### config.mk
export PLATFORM = ihp-sg13g2
export DESIGN_NAME = if_result_collector
export DESIGN_NICKNAME = d
export VERILOG_FILES = /design/src/rtl/if_result_collector.sv
export SDC_FILE = /design/constraint.sdc
export NUM_CORES = 1
export LEC_CHECK = 0
export BUFFER_PORTS_ARGS = -buffer_cell sg13g2_buf_2
export CAP_MARGIN = 20
export CORE_MARGIN = 20
export CORE_UTILIZATION = 52
export CTS_CLUSTER_SIZE = 8
export DETAILED_ROUTE_END_ITERATION = 6
export PLACE_DENSITY = 0.74
export SETUP_SLACK_MARGIN = 0.2
export SLEW_MARGIN = 30
export SYNTH_ARGS = -nofsm -noshare
export SYNTH_HDL_FRONTEND = slang
export SYNTH_SLANG_ARGS = --single-unit
### constraint.sdc
create_clock -name CLK -period 5.9 [get_ports CLK]
set_input_delay 0.295 -clock CLK [delete_from_list [all_inputs] [get_ports CLK]]
set_output_delay 0.295 -clock CLK [all_outputs]
set_load 0.1 [all_outputs]
### src/rtl/if_result_collector.sv
// Windowed sum/min/max/count collector for the IfEnt XOUT stream, one record per window.
// Define IF_COLLECT_SATURATE_EN to clamp the running sum at 2**NACC-1 instead of wrapping.
module if_result_collector #(
    parameter int NX     = 16,
    parameter int NACC   = 24,
    parameter int WINDOW = 8
) (
    input  logic                          CLK,
    input  logic                          RST_N,
    input  logic [NX-1:0]                 XIN,
    input  logic                          XIN_VALID,
    output logic                          XIN_READY,
    input  logic                          FLUSH,
    output logic                          OUT_VALID,
    input  logic                          OUT_READY,
    output logic [NACC-1:0]               SUM,
    output logic [NX-1:0]                 VMIN,
    output logic [NX-1:0]                 VMAX,
    output logic [$clog2(WINDOW+1)-1:0]   COUNT,
    output logic                          OVF
);

    localparam int CW = $clog2(WINDOW+1);

    localparam logic [0:0] ACC  = 1'b0;
    localparam logic [0:0] HOLD = 1'b1;

    logic [0:0]      state;

    logic [NACC-1:0] run_sum;
    logic [NX-1:0]   run_min;
    logic [NX-1:0]   run_max;
    logic [CW-1:0]   run_cnt;
    logic            run_ovf;

    logic [NACC-1:0] sum_p1;
    logic [NX-1:0]   vmin_p1;
    logic [NX-1:0]   vmax_p1;
    logic [CW-1:0]   count_p1;
    logic            ovf_p1;
    logic            vld_p1;

    logic            accept;
    logic            close;
    logic [NACC:0]   add_res;
    logic [NACC-1:0] acc_sum;
    logic [NX-1:0]   acc_min;
    logic [NX-1:0]   acc_max;
    logic [CW-1:0]   acc_cnt;
    logic            acc_ovf;

    // Returns {carry, sum}; the carry is the raw carry out of bit NACC-1 in both modes.
    function automatic logic [NACC:0] add_sample(input logic [NACC-1:0] acc,
                                                 input logic [NX-1:0]   x);
        logic [NACC:0] s;
        s = {1'b0, acc} + (NACC+1)'(x);
`ifdef IF_COLLECT_SATURATE_EN
        if (s[NACC]) s = {1'b1, {NACC{1'b1}}};
`endif
        return s;
    endfunction

    assign XIN_READY = (state == ACC);
    assign accept    = (state == ACC) && XIN_VALID;

    always_comb begin
        add_res = add_sample(run_sum, XIN);
        acc_sum = run_sum;
        acc_min = run_min;
        acc_max = run_max;
        acc_cnt = run_cnt;
        acc_ovf = run_ovf;
        if (accept) begin
            acc_sum = add_res[NACC-1:0];
            acc_ovf = run_ovf | add_res[NACC];
            acc_min = (XIN < run_min) ? XIN : run_min;
            acc_max = (XIN > run_max) ? XIN : run_max;
            acc_cnt = run_cnt + CW'(1);
        end
        // acc_cnt already includes a same-cycle sample, covering both flush cases
        close = (state == ACC) &&
                ((accept && (acc_cnt == CW'(WINDOW))) || (FLUSH && (acc_cnt != '0)));
    end

    always_ff @(posedge CLK or negedge RST_N) begin
        if (!RST_N) begin
            state    <= ACC;
            run_sum  <= '0;
            run_min  <= '1;
            run_max  <= '0;
            run_cnt  <= '0;
            run_ovf  <= 1'b0;
            sum_p1   <= '0;
            vmin_p1  <= '0;
            vmax_p1  <= '0;
            count_p1 <= '0;
            ovf_p1   <= 1'b0;
            vld_p1   <= 1'b0;
        end else if (state == ACC) begin
            if (close) begin
                sum_p1   <= acc_sum;
                vmin_p1  <= acc_min;
                vmax_p1  <= acc_max;
                count_p1 <= acc_cnt;
                ovf_p1   <= acc_ovf;
                vld_p1   <= 1'b1;
                run_sum  <= '0;
                run_min  <= '1;
                run_max  <= '0;
                run_cnt  <= '0;
                run_ovf  <= 1'b0;
                state    <= HOLD;
            end else if (accept) begin
                run_sum  <= acc_sum;
                run_min  <= acc_min;
                run_max  <= acc_max;
                run_cnt  <= acc_cnt;
                run_ovf  <= acc_ovf;
            end
        end else begin
            // Record stays frozen until the downstream stage takes it
            if (OUT_READY) begin
                vld_p1 <= 1'b0;
                state  <= ACC;
            end
        end
    end

    assign OUT_VALID = vld_p1;
    assign SUM       = sum_p1;
    assign VMIN      = vmin_p1;
    assign VMAX      = vmax_p1;
    assign COUNT     = count_p1;
    assign OVF       = ovf_p1;

endmodule

==> run_results.csv, run 1 <==
group,metric,value,unit
status,violations,"fanout limit",
clock_network,post-cts-setup-buffers,0,
clock_network,clock_path_buffers,3,
routing,topRoutingLayerUsed,"Metal4",
synthesis,synthCells,803,
global_routing,first_global_vias,6121,
clock_network,numClockSinks,124,
routing,post_drt_wl_per_cell,26.3,um
synthesis,syn-cell-area,0.0126,mm^2
routing,metal4WireLength,681,um
sta,relSlewSlack,84.4,%
synthesis,ys_ff_latch,124,
clock_network,numCtsBuffers,49,
clock_network,clkLatencyLatePin,0.36,ns
die,dieWidth,195,um
sta,fin_crit_sh,43.2,%
global_routing,grt_max_degree,17,
sta,drv_fanout,1,
sta,grt_setup_unrepaired,"no",
finish,final_cells,952,
routing,dr_wl_metal3,11400,um
die,die_y,195,um
power,p_leak,638,nW
finish,antenna_cells,0,
setup_path,start_kind,"register",
status,status,"finished with violations",
setup_path,critPathKind,"register to register",
sta,max_freq,392,MHz
routing,drcViolationCount,0,
clock_network,htree_levels,5,
sta,maxSlewViolCount,0,
routing,totalWireLength,25000,um
sta,tightestPinTransition,0.390,ns
die,rows,40,
routing,wl_metal2,12900,um
sta,tns,0,ns
routing,drt-initial-drc-count,338,
global_routing,grt_overflow_total,0,
global_routing,grt_pass1_wl,39200,um
synthesis,synthMuxAreaShare,5.78,%
setup_path,worst-path-max-fanout,8,
clock_network,ctsHoldBuffers,0,
placed_design,dp_cells,899,
placed_design,hpwl,19000,um
synthesis,syn_nets,824,
synthesis,synth_warnings,1,
global_routing,grtUsageTotal,8.76,%
die,pin_count,84,
synthesis,synth_comb_area_leader,"simple AND/OR/NAND/NOR gates",
synthesis,synth_compound_area_share,14.6,%
placed_design,port_buffers,83,
synthesis,avgSynthCellArea,15.6,um^2
synthesis,yosysSeqAreaShare,48.4,%
clock_network,cts_tree,"built",
die,start_util,53.6,%
die,die-area,0.0382,mm^2
setup_path,worstPathArrival,2.79,ns
routing,ant_nets,0,
finish,nets,971,
flow_run,cap_violations,0,
min_path,hp-class,"input port to register",
routing,drt-pass1-iter-count,4,
die,placeableCoreArea,0.0234,mm^2
finish,area_delta_synth_final,17.7,%
setup_path,cp-end-kind,"register",
placed_design,place.gp.congestion,0.536,
clock_network,clock-root-buffer,"buf_8",
die,tap_cells,0,
finish,drive_above_1_share,14.6,%
finish,finish.utilization,63.1,%
sta,finalHoldViolCount,0,
power,p_per_area,294,mW/mm^2
sta,timing.hold.ws,0.0763,ns
sta,clock_skew,0.00540,ns
clock_network,cts-resized-gates,0,
synthesis,synthXorXnorAreaFrac,4.85,%
global_routing,antenna_found_initial,0,
routing,via_count,5949,
synthesis,synth-simple-area-share,19.6,%
clock_network,path_clk_slew,0.02,ns
power,peakVddDrop,4.99,mV
sta,min_period,2.55,ns
synthesis,ys_types,36,
sta,finalSetupViolCount,0,
setup_path,crit_required,6.14,ns
routing,viasPerCell,6.25,
cell type report:
class	count	area [um^2]
fill	1215	8650
sequential	124	6070
multi-input combinational	569	5630
clock buffer	49	1500
timing repair buffer	158	1300
clock inverter	4	21.8
inverter	48	263
metrics by stage:
| step | instance area, um^2 | power, W | worst slack, ns |
|---|---|---|---|
| global route | 14800 | 0.00453 | 3.05 |
| global placement | 13300 | 0.00321 | 3.43 |
| CTS | 14800 | 0.00436 | 3.36 |
| detailed placement | 13300 | 0.00323 | 3.28 |
| finish | 14800 | 0.00434 | 3.35 |
| floorplan | 12600 | 0.00290 | 3.74 |
flip-flops by register name (all words and copies together) (netlist names), 4 cells and up:
signal and cells:
run_cnt 4, run_max 16, run_min 16, COUNT 4
run_sum 24, SUM 24, VMAX 16, VMIN 16
cell families (layout without fill, tap and decap cells):
group,after synthesis,count (layout)
AO/OA/AOI/OAI,190,190
multiplexers,40,40
buffers and inverters,110,259
AND/OR/NAND/NOR,297,297
XOR/XNOR,42,42
flip-flops,124,124
synthesized netlist by cell type (all sizes together):
library cell    n  area (um^2)
dfrbpq        124         6070
o21ai         112         1020
nor2           94          682
nand2          93          679
buf            62          595
a21oi          51          468
inv            48          263
nand3          42          381
mux2           40          726
xnor2          37          537
nor3           17          154
a21o           10          127
a221oi         10          145
and2            8         72.6
or2             8         76.2
a22oi           7         75.9
nand4           6         65.3
nor2b           6         54.4
nor4            6         76.2
xor2            5         72.6
and4            4         58.1
or4             4         59.9
and3            3         38.1
nand2b          3         27.2
or3             2         25.4
nand3b          1         12.7
report_power, final:
part	switching, W	internal, W
sequential	0.000153	0.00157
clock	0.000320	0.000804
combinational	0.00107	0.000423
metal layers:
layer   track usage [%]  vias to the layer above
Metal1                -                     3111
Metal2             21.1                     2735
Metal3             14.6                      103
Metal4            0.104                        0
Metal5                0                        -
final timing paths:
path	from	end	slack (ns)	cells after the start
hold / removal	OUT_READY	state$_DFF_PN0_	0.08	2
setup / recovery	state$_DFF_PN0_	VMIN[4]$_DFFE_PN0P_	3.35	13
setup reg to reg	state$_DFF_PN0_	VMIN[4]$_DFFE_PN0P_	3.35	13
min in group asynchronous	RST_N	run_sum[21]$_DFFE_PN0P_	0.18	1
max in group asynchronous	RST_N	VMIN[1]$_DFFE_PN0P_	4.63	5
hold reg to reg	VMAX[2]$_DFFE_PN0P_	VMAX[2]$_DFFE_PN0P_	0.28	2
worst max-delay path, stage by stage, from the launching register on:
cell and delay [ns]:
dfrbpq_1 0.24, nor2b_1 0.13, and3_1 0.14, and2_1 0.10, a221oi_1 0.34, inv_1 0.22
nor2_1 0.18, buf_1 0.23, buf_1 0.21, buf_1 0.18, buf_1 0.16, buf_1 0.17
nor2_1 0.06, a21oi_1 0.06
layout by cell type, fill, tap and decap left out, types with 4 or more instances in the layout:
cell / instances
nor3_1: 17
nand4_1: 6
and4_1: 4
nand2_1: 92
a21oi_1: 50
nor2_1: 94
nor4_1: 5
a22oi_1: 7
mux2_1: 40
xor2_1: 5
o21ai_1: 112
buf_2: 83
and2_1: 8
nand3_1: 42
inv_1: 51
nor2b_1: 6
or2_1: 6
buf_16: 16
buf_1: 75
a21o_1: 10
a221oi_1: 10
buf_8: 33
dfrbpq_1: 124
xnor2_1: 37
(Power assumes the default switching activity.)
==> inputs of run 2 (changes only) <==
--- a/config.mk
+++ b/config.mk
@@ -5,13 +5,14 @@
 export SDC_FILE = /design/constraint.sdc
 export NUM_CORES = 1
 export LEC_CHECK = 0
+export ABC_AREA = 1
 export BUFFER_PORTS_ARGS = -buffer_cell sg13g2_buf_2
 export CAP_MARGIN = 20
 export CORE_MARGIN = 20
 export CORE_UTILIZATION = 52
 export CTS_CLUSTER_SIZE = 8
 export DETAILED_ROUTE_END_ITERATION = 6
-export PLACE_DENSITY = 0.74
+export PLACE_DENSITY = 0.75
 export SETUP_SLACK_MARGIN = 0.2
 export SLEW_MARGIN = 30
 export SYNTH_ARGS = -nofsm -noshare
==> constraint.sdc (replaced) <==
create_clock -name CLK -period 2.67 [get_ports CLK]
set_input_delay 0.1335 -clock CLK [delete_from_list [all_inputs] [get_ports CLK]]
set_output_delay 0.1335 -clock CLK [all_outputs]
set_load 0.1 [all_outputs]
==> run_results.csv, run 2 <==
group,metric,value,unit
die,start_util,53.9,%
finish,drive_above_1_share,16.1,%
status,violations,"fanout limit",
die,die_y,189,um
routing,dr_wl_metal3,9660,um
die,tap_cells,0,
synthesis,synthCells,760,
sta,max_freq,442,MHz
power,p_int,0.00633,W
synthesis,ys_ff_latch,124,
finish,area_delta_synth_final,20.2,%
routing,totalWireLength,22100,um
sta,tns,0,ns
sta,min_period,2.26,ns
sta,finalHoldViolCount,0,
placed_design,port_buffers,83,
power,p_per_area,721,mW/mm^2
setup_path,r2r-end,"VMAX[2]$_DFFE_PN0P_",
routing,via_count,5431,
placed_design,place.gp.congestion,0.515,
clock_network,numClockSinks,124,
sta,drv_fanout,1,
power,p_sw,0.00361,W
power,pwr-share-clk,25.0,%
routing,viasPerCell,5.92,
finish,fill_cells,1053,
synthesis,ys_top_cells_by_area,"dfrbpq_1 (53%), nand2_1 (9.1%), nor2_1 (6.9%)",
die,dieWidth,189,um
synthesis,syn_nets,781,
setup_path,worstPathArrival,2.49,ns
flow_run,cap_violations,0,
finish,nets,937,
setup_path,timing.rr.start,"state$_DFF_PN0_",
sta,maxSlewViolCount,0,
finish,finish.utilization,64.7,%
placed_design,placed_area,0.0122,mm^2
power,switching_share,36.4,%
synthesis,yosysSeqAreaShare,52.9,%
routing,metal4WireLength,731,um
routing,drt-pass1-iter-count,5,
finish,regArea,0.00607,mm^2
setup_path,reg2reg_depth,17,
sta,worst_slack,0.408,ns
power,pwr-share-comb,36.0,%
finish,final_common_cell,"nand2_1",
routing,post_drt_wl_per_cell,24.0,um
finish,antenna_cells,0,
sta,relSlewSlack,85.7,%
min_path,hp-class,"input port to asynchronous set/reset pin",
finish,layout_common_cells,"nand2_1 (144), dfrbpq_1 (124), nor2_1 (109)",
setup_path,cp-end-kind,"register",
setup_path,r2r_setup_slack,0.41,ns
sta,finalSetupViolCount,0,
status,status,"finished with violations",
synthesis,synth_ff_type,"dfrbpq_1",
setup_path,worst-path-max-fanout,8,
setup_path,critPathKind,"register to register",
synthesis,syn-cell-area,0.0115,mm^2
setup_path,crit_required,2.90,ns
finish,finalInstanceArea,0.0138,mm^2
synthesis,synth_warnings,1,
sta,tightestPinTransition,0.359,ns
synthesis,synth.most_common_cell,"nand2_1",
clock_network,clkLatencyLatePin,0.37,ns
die,rows,38,
synthesis,synthTopCellsByCount,"nand2_1 (144), dfrbpq_1 (124), nor2_1 (109), inv_1 (84), o21ai_1 (68)",
clock_network,clock-root-buffer,"buf_8",
global_routing,grtUsageTotal,8.32,%
clock_network,path_clk_slew,0.02,ns
synthesis,avgSynthCellArea,15.1,um^2
power,power_frac_seq,39.0,%
routing,wl_metal2,11600,um
sta,grt_setup_unrepaired,"yes",
setup_path,start_kind,"register",
clock_network,clock_path_buffers,3,
global_routing,grt_pass1_wl,35000,um
synthesis,synth_area_leader_cell,"dfrbpq_1",
clock_network,htree_levels,5,
finish,multi_input_area,0.00452,mm^2
placed_design,hpwl,16900,um
clock_network,numCtsBuffers,49,
global_routing,grt_max_degree,17,
die,placeableCoreArea,0.0213,mm^2
global_routing,antenna_found_initial,0,
power,peakVddDrop,8.97,mV
global_routing,grt_overflow_total,0,
synthesis,synth_top_area_share,52.9,%
placed_design,dpl_worst_slack,0.346,ns
clock_network,cts_tree,"built",
sta,clock_skew,0.0114,ns
die,pin_count,84,
power,p_leak,570,nW
routing,ant_nets,0,
routing,drcViolationCount,0,
synthesis,ys_types,31,
routing,drt-initial-drc-count,330,
global_routing,first_global_vias,5506,
sta,fin_crit_sh,84.7,%
die,die-area,0.0356,mm^2
run 2: cell types whose count changed after synthesis, sizes merged, moves of 9 or more:
cell	delta
nand2	+59
nor3	-11
o21ai	-44
xnor2	-29
nand3	-14
a21o	-9
nor2	+16
nand2b	+17
inv	+37
buf	-23
mux2	-25
run 2: critical path, stage by stage (launching register included):
cell and delay [ns]:
dfrbpq_1 0.17, inv_1 0.08, nand2_1 0.11, inv_1 0.16, nand2_1 0.12, nor2_1 0.12, nand2_1 0.11, xor2_1 0.15
nand4_1 0.07, nand2_1 0.05, o21ai_1 0.05, nand2_1 0.18, inv_2 0.16, buf_2 0.15, buf_1 0.15, buf_1 0.16
nor2_1 0.06, a21oi_1 0.08
run 2: kinds of logic (layout without fill, tap and decap cells):
group	Yosys count	in the layout	synth area share (%)
buffers and inverters	124	282	7.72
AO/OA/AOI/OAI	132	132	10.8
flip-flops	124	124	52.9
multiplexers	15	15	2.37
AND/OR/NAND/NOR	352	352	24.6
XOR/XNOR	13	13	1.64
run 2: layout make-up:
| class | instances | share of cell area (%) |
|---|---|---|
| Sequential cell | 124 | 44.0 |
| Inverter | 85 | 3.38 |
| Timing Repair Buffer | 144 | 8.77 |
| Clock buffer | 49 | 10.9 |
| Multi-Input combinational cell | 512 | 32.7 |
| Clock inverter | 4 | 0.158 |
run 2: repair_timing:
action | 4_1_cts | 5_1_grt
gates resized for setup | 0 | 1
setup buffers | 0 | 1
setup endpoints to repair | 0 | 21
hold buffers | 1 | 0
hold endpoints to repair | 2 | 0
run 2: per-stage QoR:
stage / hold WS (ns) / total power, W / instances
floorplan: 0.207 / 0.00667 / 760
global placement: 0.279 / 0.00739 / 863
detailed placement: 0.270 / 0.00747 / 863
CTS: 0.00672 / 0.00998 / 917
global route: 0.00166 / 0.0104 / 918
finish: 0.0102 / 0.00994 / 918
run 2: how the worst max path moves through the flow:
stage / startpoint / end / slack, ns / cells past startpoint
floorplan: state$_DFF_PN0_ / VMIN[10]$_DFFE_PN0P_ / 0.41 / 17
CTS: state$_DFF_PN0_ / VMAX[2]$_DFFE_PN0P_ / 0.32 / 17
global route: state$_DFF_PN0_ / VMAX[2]$_DFFE_PN0P_ / 0.18 / 17
detailed placement: state$_DFF_PN0_ / VMAX[2]$_DFFE_PN0P_ / 0.35 / 17
finish: state$_DFF_PN0_ / VMAX[2]$_DFFE_PN0P_ / 0.41 / 17
global placement: XIN[0] / run_ovf$_DFFE_PN0P_ / 0.48 / 19
run 2: power by group through the flow:
stage | clock network, W | registers (W) | logic [W]
after floorplan | 0 | 0.00517 | 0.00150
after global placement | 0 | 0.00388 | 0.00351
after detailed placement | 0 | 0.00390 | 0.00357
after CTS | 0.00250 | 0.00388 | 0.00360
after global routing | 0.00259 | 0.00393 | 0.00386
final | 0.00249 | 0.00388 | 0.00358
run 2: metal layers:
layer | vias to the layer above | track usage (%) | share of wire, %
Metal5 | - | 0 | 0.041
Metal4 | 4 | 0.212 | 3.3
Metal1 | 2856 | - | -
Metal3 | 142 | 13.1 | 44
Metal2 | 2429 | 20.9 | 53
==> inputs of run 3 (changes only) <==
--- a/config.mk
+++ b/config.mk
@@ -5,14 +5,14 @@
 export SDC_FILE = /design/constraint.sdc
 export NUM_CORES = 1
 export LEC_CHECK = 0
-export ABC_AREA = 1
+export ABC_AREA = 0
 export BUFFER_PORTS_ARGS = -buffer_cell sg13g2_buf_2
 export CAP_MARGIN = 20
 export CORE_MARGIN = 20
 export CORE_UTILIZATION = 52
 export CTS_CLUSTER_SIZE = 8
 export DETAILED_ROUTE_END_ITERATION = 6
-export PLACE_DENSITY = 0.75
+export PLACE_DENSITY = 0.77
 export SETUP_SLACK_MARGIN = 0.2
 export SLEW_MARGIN = 30
 export SYNTH_ARGS = -nofsm -noshare
==> constraint.sdc (replaced) <==
create_clock -name CLK -period 1.95 [get_ports CLK]
set_input_delay 0.0975 -clock CLK [delete_from_list [all_inputs] [get_ports CLK]]
set_output_delay 0.0975 -clock CLK [all_outputs]
set_load 0.1 [all_outputs]
==> run_results.csv, run 3 (synthesis gave the netlist of run 1 again) <==
group,metric,value,unit
status,status,"finished with violations",
status,violations,"fanout limit, setup timing",
sta,finalSetupViolCount,2,
placed_design,placed_area,0.0135,mm^2
clock_network,clock-root-buffer,"buf_8",
sta,tns,-0.169,ns
placed_design,port_buffers,83,
die,die_y,195,um
sta,clock_skew,0.00886,ns
finish,finish.utilization,68.7,%
global_routing,first_global_vias,6419,
die,pin_count,84,
setup_path,crit_required,2.18,ns
routing,post_drt_wl_per_cell,27.0,um
flow_run,cap_violations,0,
setup_path,worstPathArrival,2.29,ns
routing,dr_wl_metal3,11600,um
sta,tightestPinTransition,0.317,ns
finish,finalInstanceArea,0.0161,mm^2
finish,drive_above_1_share,22.0,%
routing,metal4WireLength,1730,um
clock_network,htree_levels,5,
clock_network,clkLatencyLatePin,0.37,ns
global_routing,grt_use_metal3,14.4,%
routing,totalWireLength,28200,um
sta,grt_setup_unrepaired,"yes",
clock_network,clock_path_buffers,3,
sta,max_freq,486,MHz
power,p_per_area,869,mW/mm^2
clock_network,cts_tree,"built",
power,switching_share,35.5,%
finish,nets,1063,
power,peakVddDrop,9.19,mV
power,pwr-share-clk,24.5,%
min_path,hp-class,"input port to register",
clock_network,path_clk_slew,0.03,ns
global_routing,grt-busiest-layer,"Metal2",
power,pwr-share-comb,37.9,%
min_path,hold_start,"XIN[10]",
setup_path,crit_path_max_incr_delay,0.19,ns
routing,drt-initial-drc-count,414,
routing,viasPerCell,6.32,
setup_path,crit_top_cell,"buf_1",
setup_path,timing.rr.start,"run_sum[0]$_DFFE_PN0P_",
sta,maxSlewViolCount,0,
global_routing,grt_pass1_wl,42500,um
global_routing,grt_overflow_total,0,
sta,finalHoldViolCount,0,
global_routing,grt_use_metal4,0.313,%
finish,area_delta_synth_final,28.2,%
power,power_frac_seq,37.6,%
global_routing,grtUsageTotal,9.50,%
min_path,hold_depth,3,
placed_design,place.gp.congestion,0.529,
placed_design,hpwl,19400,um
setup_path,reg2reg_depth,22,
clock_network,numClockSinks,124,
routing,via_count,6603,
power,p_sw,0.00497,W
finish,antenna_cells,0,
routing,wl_metal2,14900,um
sta,fin_crit_sh,106,%
clock_network,numCtsBuffers,49,
finish,layout_common_cells,"buf_1 (120), dfrbpq_1 (113), o21ai_1 (112)",
setup_path,crit_chain,"nand3_1 -> buf_1 -> buf_1 -> buf_1 -> buf_1 -> buf_1 -> buf_1 -> buf_1 -> buf_1 -> buf_1 -> buf_1 -> buf_1 -> buf_1 -> buf_1 -> buf_1 -> buf_1 -> buf_2 -> a21oi_2 -> xnor2_1 -> nor2_2 -> xnor2_1 -> o21ai_1",
placed_design,dpl_worst_slack,0.0227,ns
setup_path,slowest_stage,"dfrbpq_2",
power,p_leak,591,nW
setup_path,critPathKind,"register to register",
setup_path,start_kind,"register",
setup_path,r2r_setup_slack,-0.11,ns
power,p_int,0.00902,W
die,start_util,53.6,%
routing,drcViolationCount,0,
finish,final_common_cell,"buf_1",
die,die-area,0.0382,mm^2
min_path,worstHoldEndpoint,"run_max[10]$_DFFE_PN0P_",
sta,min_period,2.06,ns
die,rows,40,
sta,drv_fanout,1,
die,tap_cells,0,
global_routing,grt_max_degree,17,
global_routing,grt_use_metal2,24.5,%
routing,drt-pass1-iter-count,4,
setup_path,r2r-end,"SUM[2]$_DFFE_PN0P_",
setup_path,worst-path-max-fanout,3,
setup_path,cp-end-kind,"register",
sta,relSlewSlack,87.4,%
routing,ant_nets,0,
die,placeableCoreArea,0.0234,mm^2
global_routing,antenna_found_initial,0,
die,dieWidth,195,um
sta,worst_slack,-0.108,ns
-- run 3: cell types whose count changed in the layout (fill, tap and decap cells not counted), moves of 15 or more --
cell,delta
buf_1,+63
nand2_1,-55
o21ai_1,+44
inv_1,-39
xnor2_1,+29
mux2_1,+25
nor2_1,-21
buf_2,+17
nand2b_1,-17
a21oi_1,-15
a21oi_2,+15
-- run 3: worst max-delay path by stage --
stage	from	to	slack, ns	depth (start not counted)
6_report	run_sum[0]$_DFFE_PN0P_	SUM[2]$_DFFE_PN0P_	-0.11	22
5_1_grt	run_sum[0]$_DFFE_PN0P_	SUM[2]$_DFFE_PN0P_	-0.16	22
4_1_cts	run_sum[1]$_DFFE_PN0P_	SUM[12]$_DFFE_PN0P_	0.11	11
3_5_place_dp	XIN[9]	VMAX[2]$_DFFE_PN0P_	0.02	11
3_3_place_gp	XIN[9]	VMAX[7]$_DFFE_PN0P_	0.07	11
2_1_floorplan	run_sum[0]$_DFFE_PN0P_	run_sum[23]$_DFFE_PN0P_	-0.03	13
-- run 3: cell type report --
type                       count  area, um^2
inverter                      48         269
timing repair buffer         250        2390
clock inverter                 4        21.8
clock buffer                  50        1510
sequential                   124        6090
fill                        1063        7340
multi-input combinational    569        5810
-- run 3: stage by stage --
step / power (W) / instances / hold WS (ns)
2_1_floorplan: 0.00876 / 803 / 0.171
6_report: 0.0140 / 1045 / 0.0169
3_5_place_dp: 0.00988 / 922 / 0.275
4_1_cts: 0.0134 / 1012 / 0.00665
3_3_place_gp: 0.00979 / 922 / 0.262
5_1_grt: 0.0146 / 1045 / 0.0193
-- run 3: timing repair --
item                                    4_1_cts  5_1_grt
resized for setup                            20       81
endpoints found under the setup margin       92      103
pin swaps                                    21       39
endpoints found under the hold margin        10        0
hold buffers                                  8        0
setup buffers                                28       33
-- run 3: power by group through the flow --
stage	logic (W)	clock network (W)	registers, W
after CTS	0.00474	0.00344	0.00524
final	0.00530	0.00343	0.00526
after detailed placement	0.00462	0	0.00526
after global placement	0.00456	0	0.00523
after floorplan	0.00205	0	0.00671
after global routing	0.00565	0.00358	0.00534
-- run 3: critical path, delay by kind of cell (launching register included) --
kind / cells / cell delay (ns)
DFF: 1 / 0.19
AOI/OAI and AO/OA: 2 / 0.19
xor gates and xnor gates: 2 / 0.26
buffers and inverters: 16 / 1.09
and+or+nand+nor: 2 / 0.18
-- run 3: routing by layer --
| metal | vias to the layer above | share of wire [%] |
|---|---|---|
| Metal3 | 250 | 41 |
| Metal5 | - | 0.053 |
| Metal2 | 3047 | 53 |
| Metal1 | 3302 | - |
| Metal4 | 4 | 6.1 |
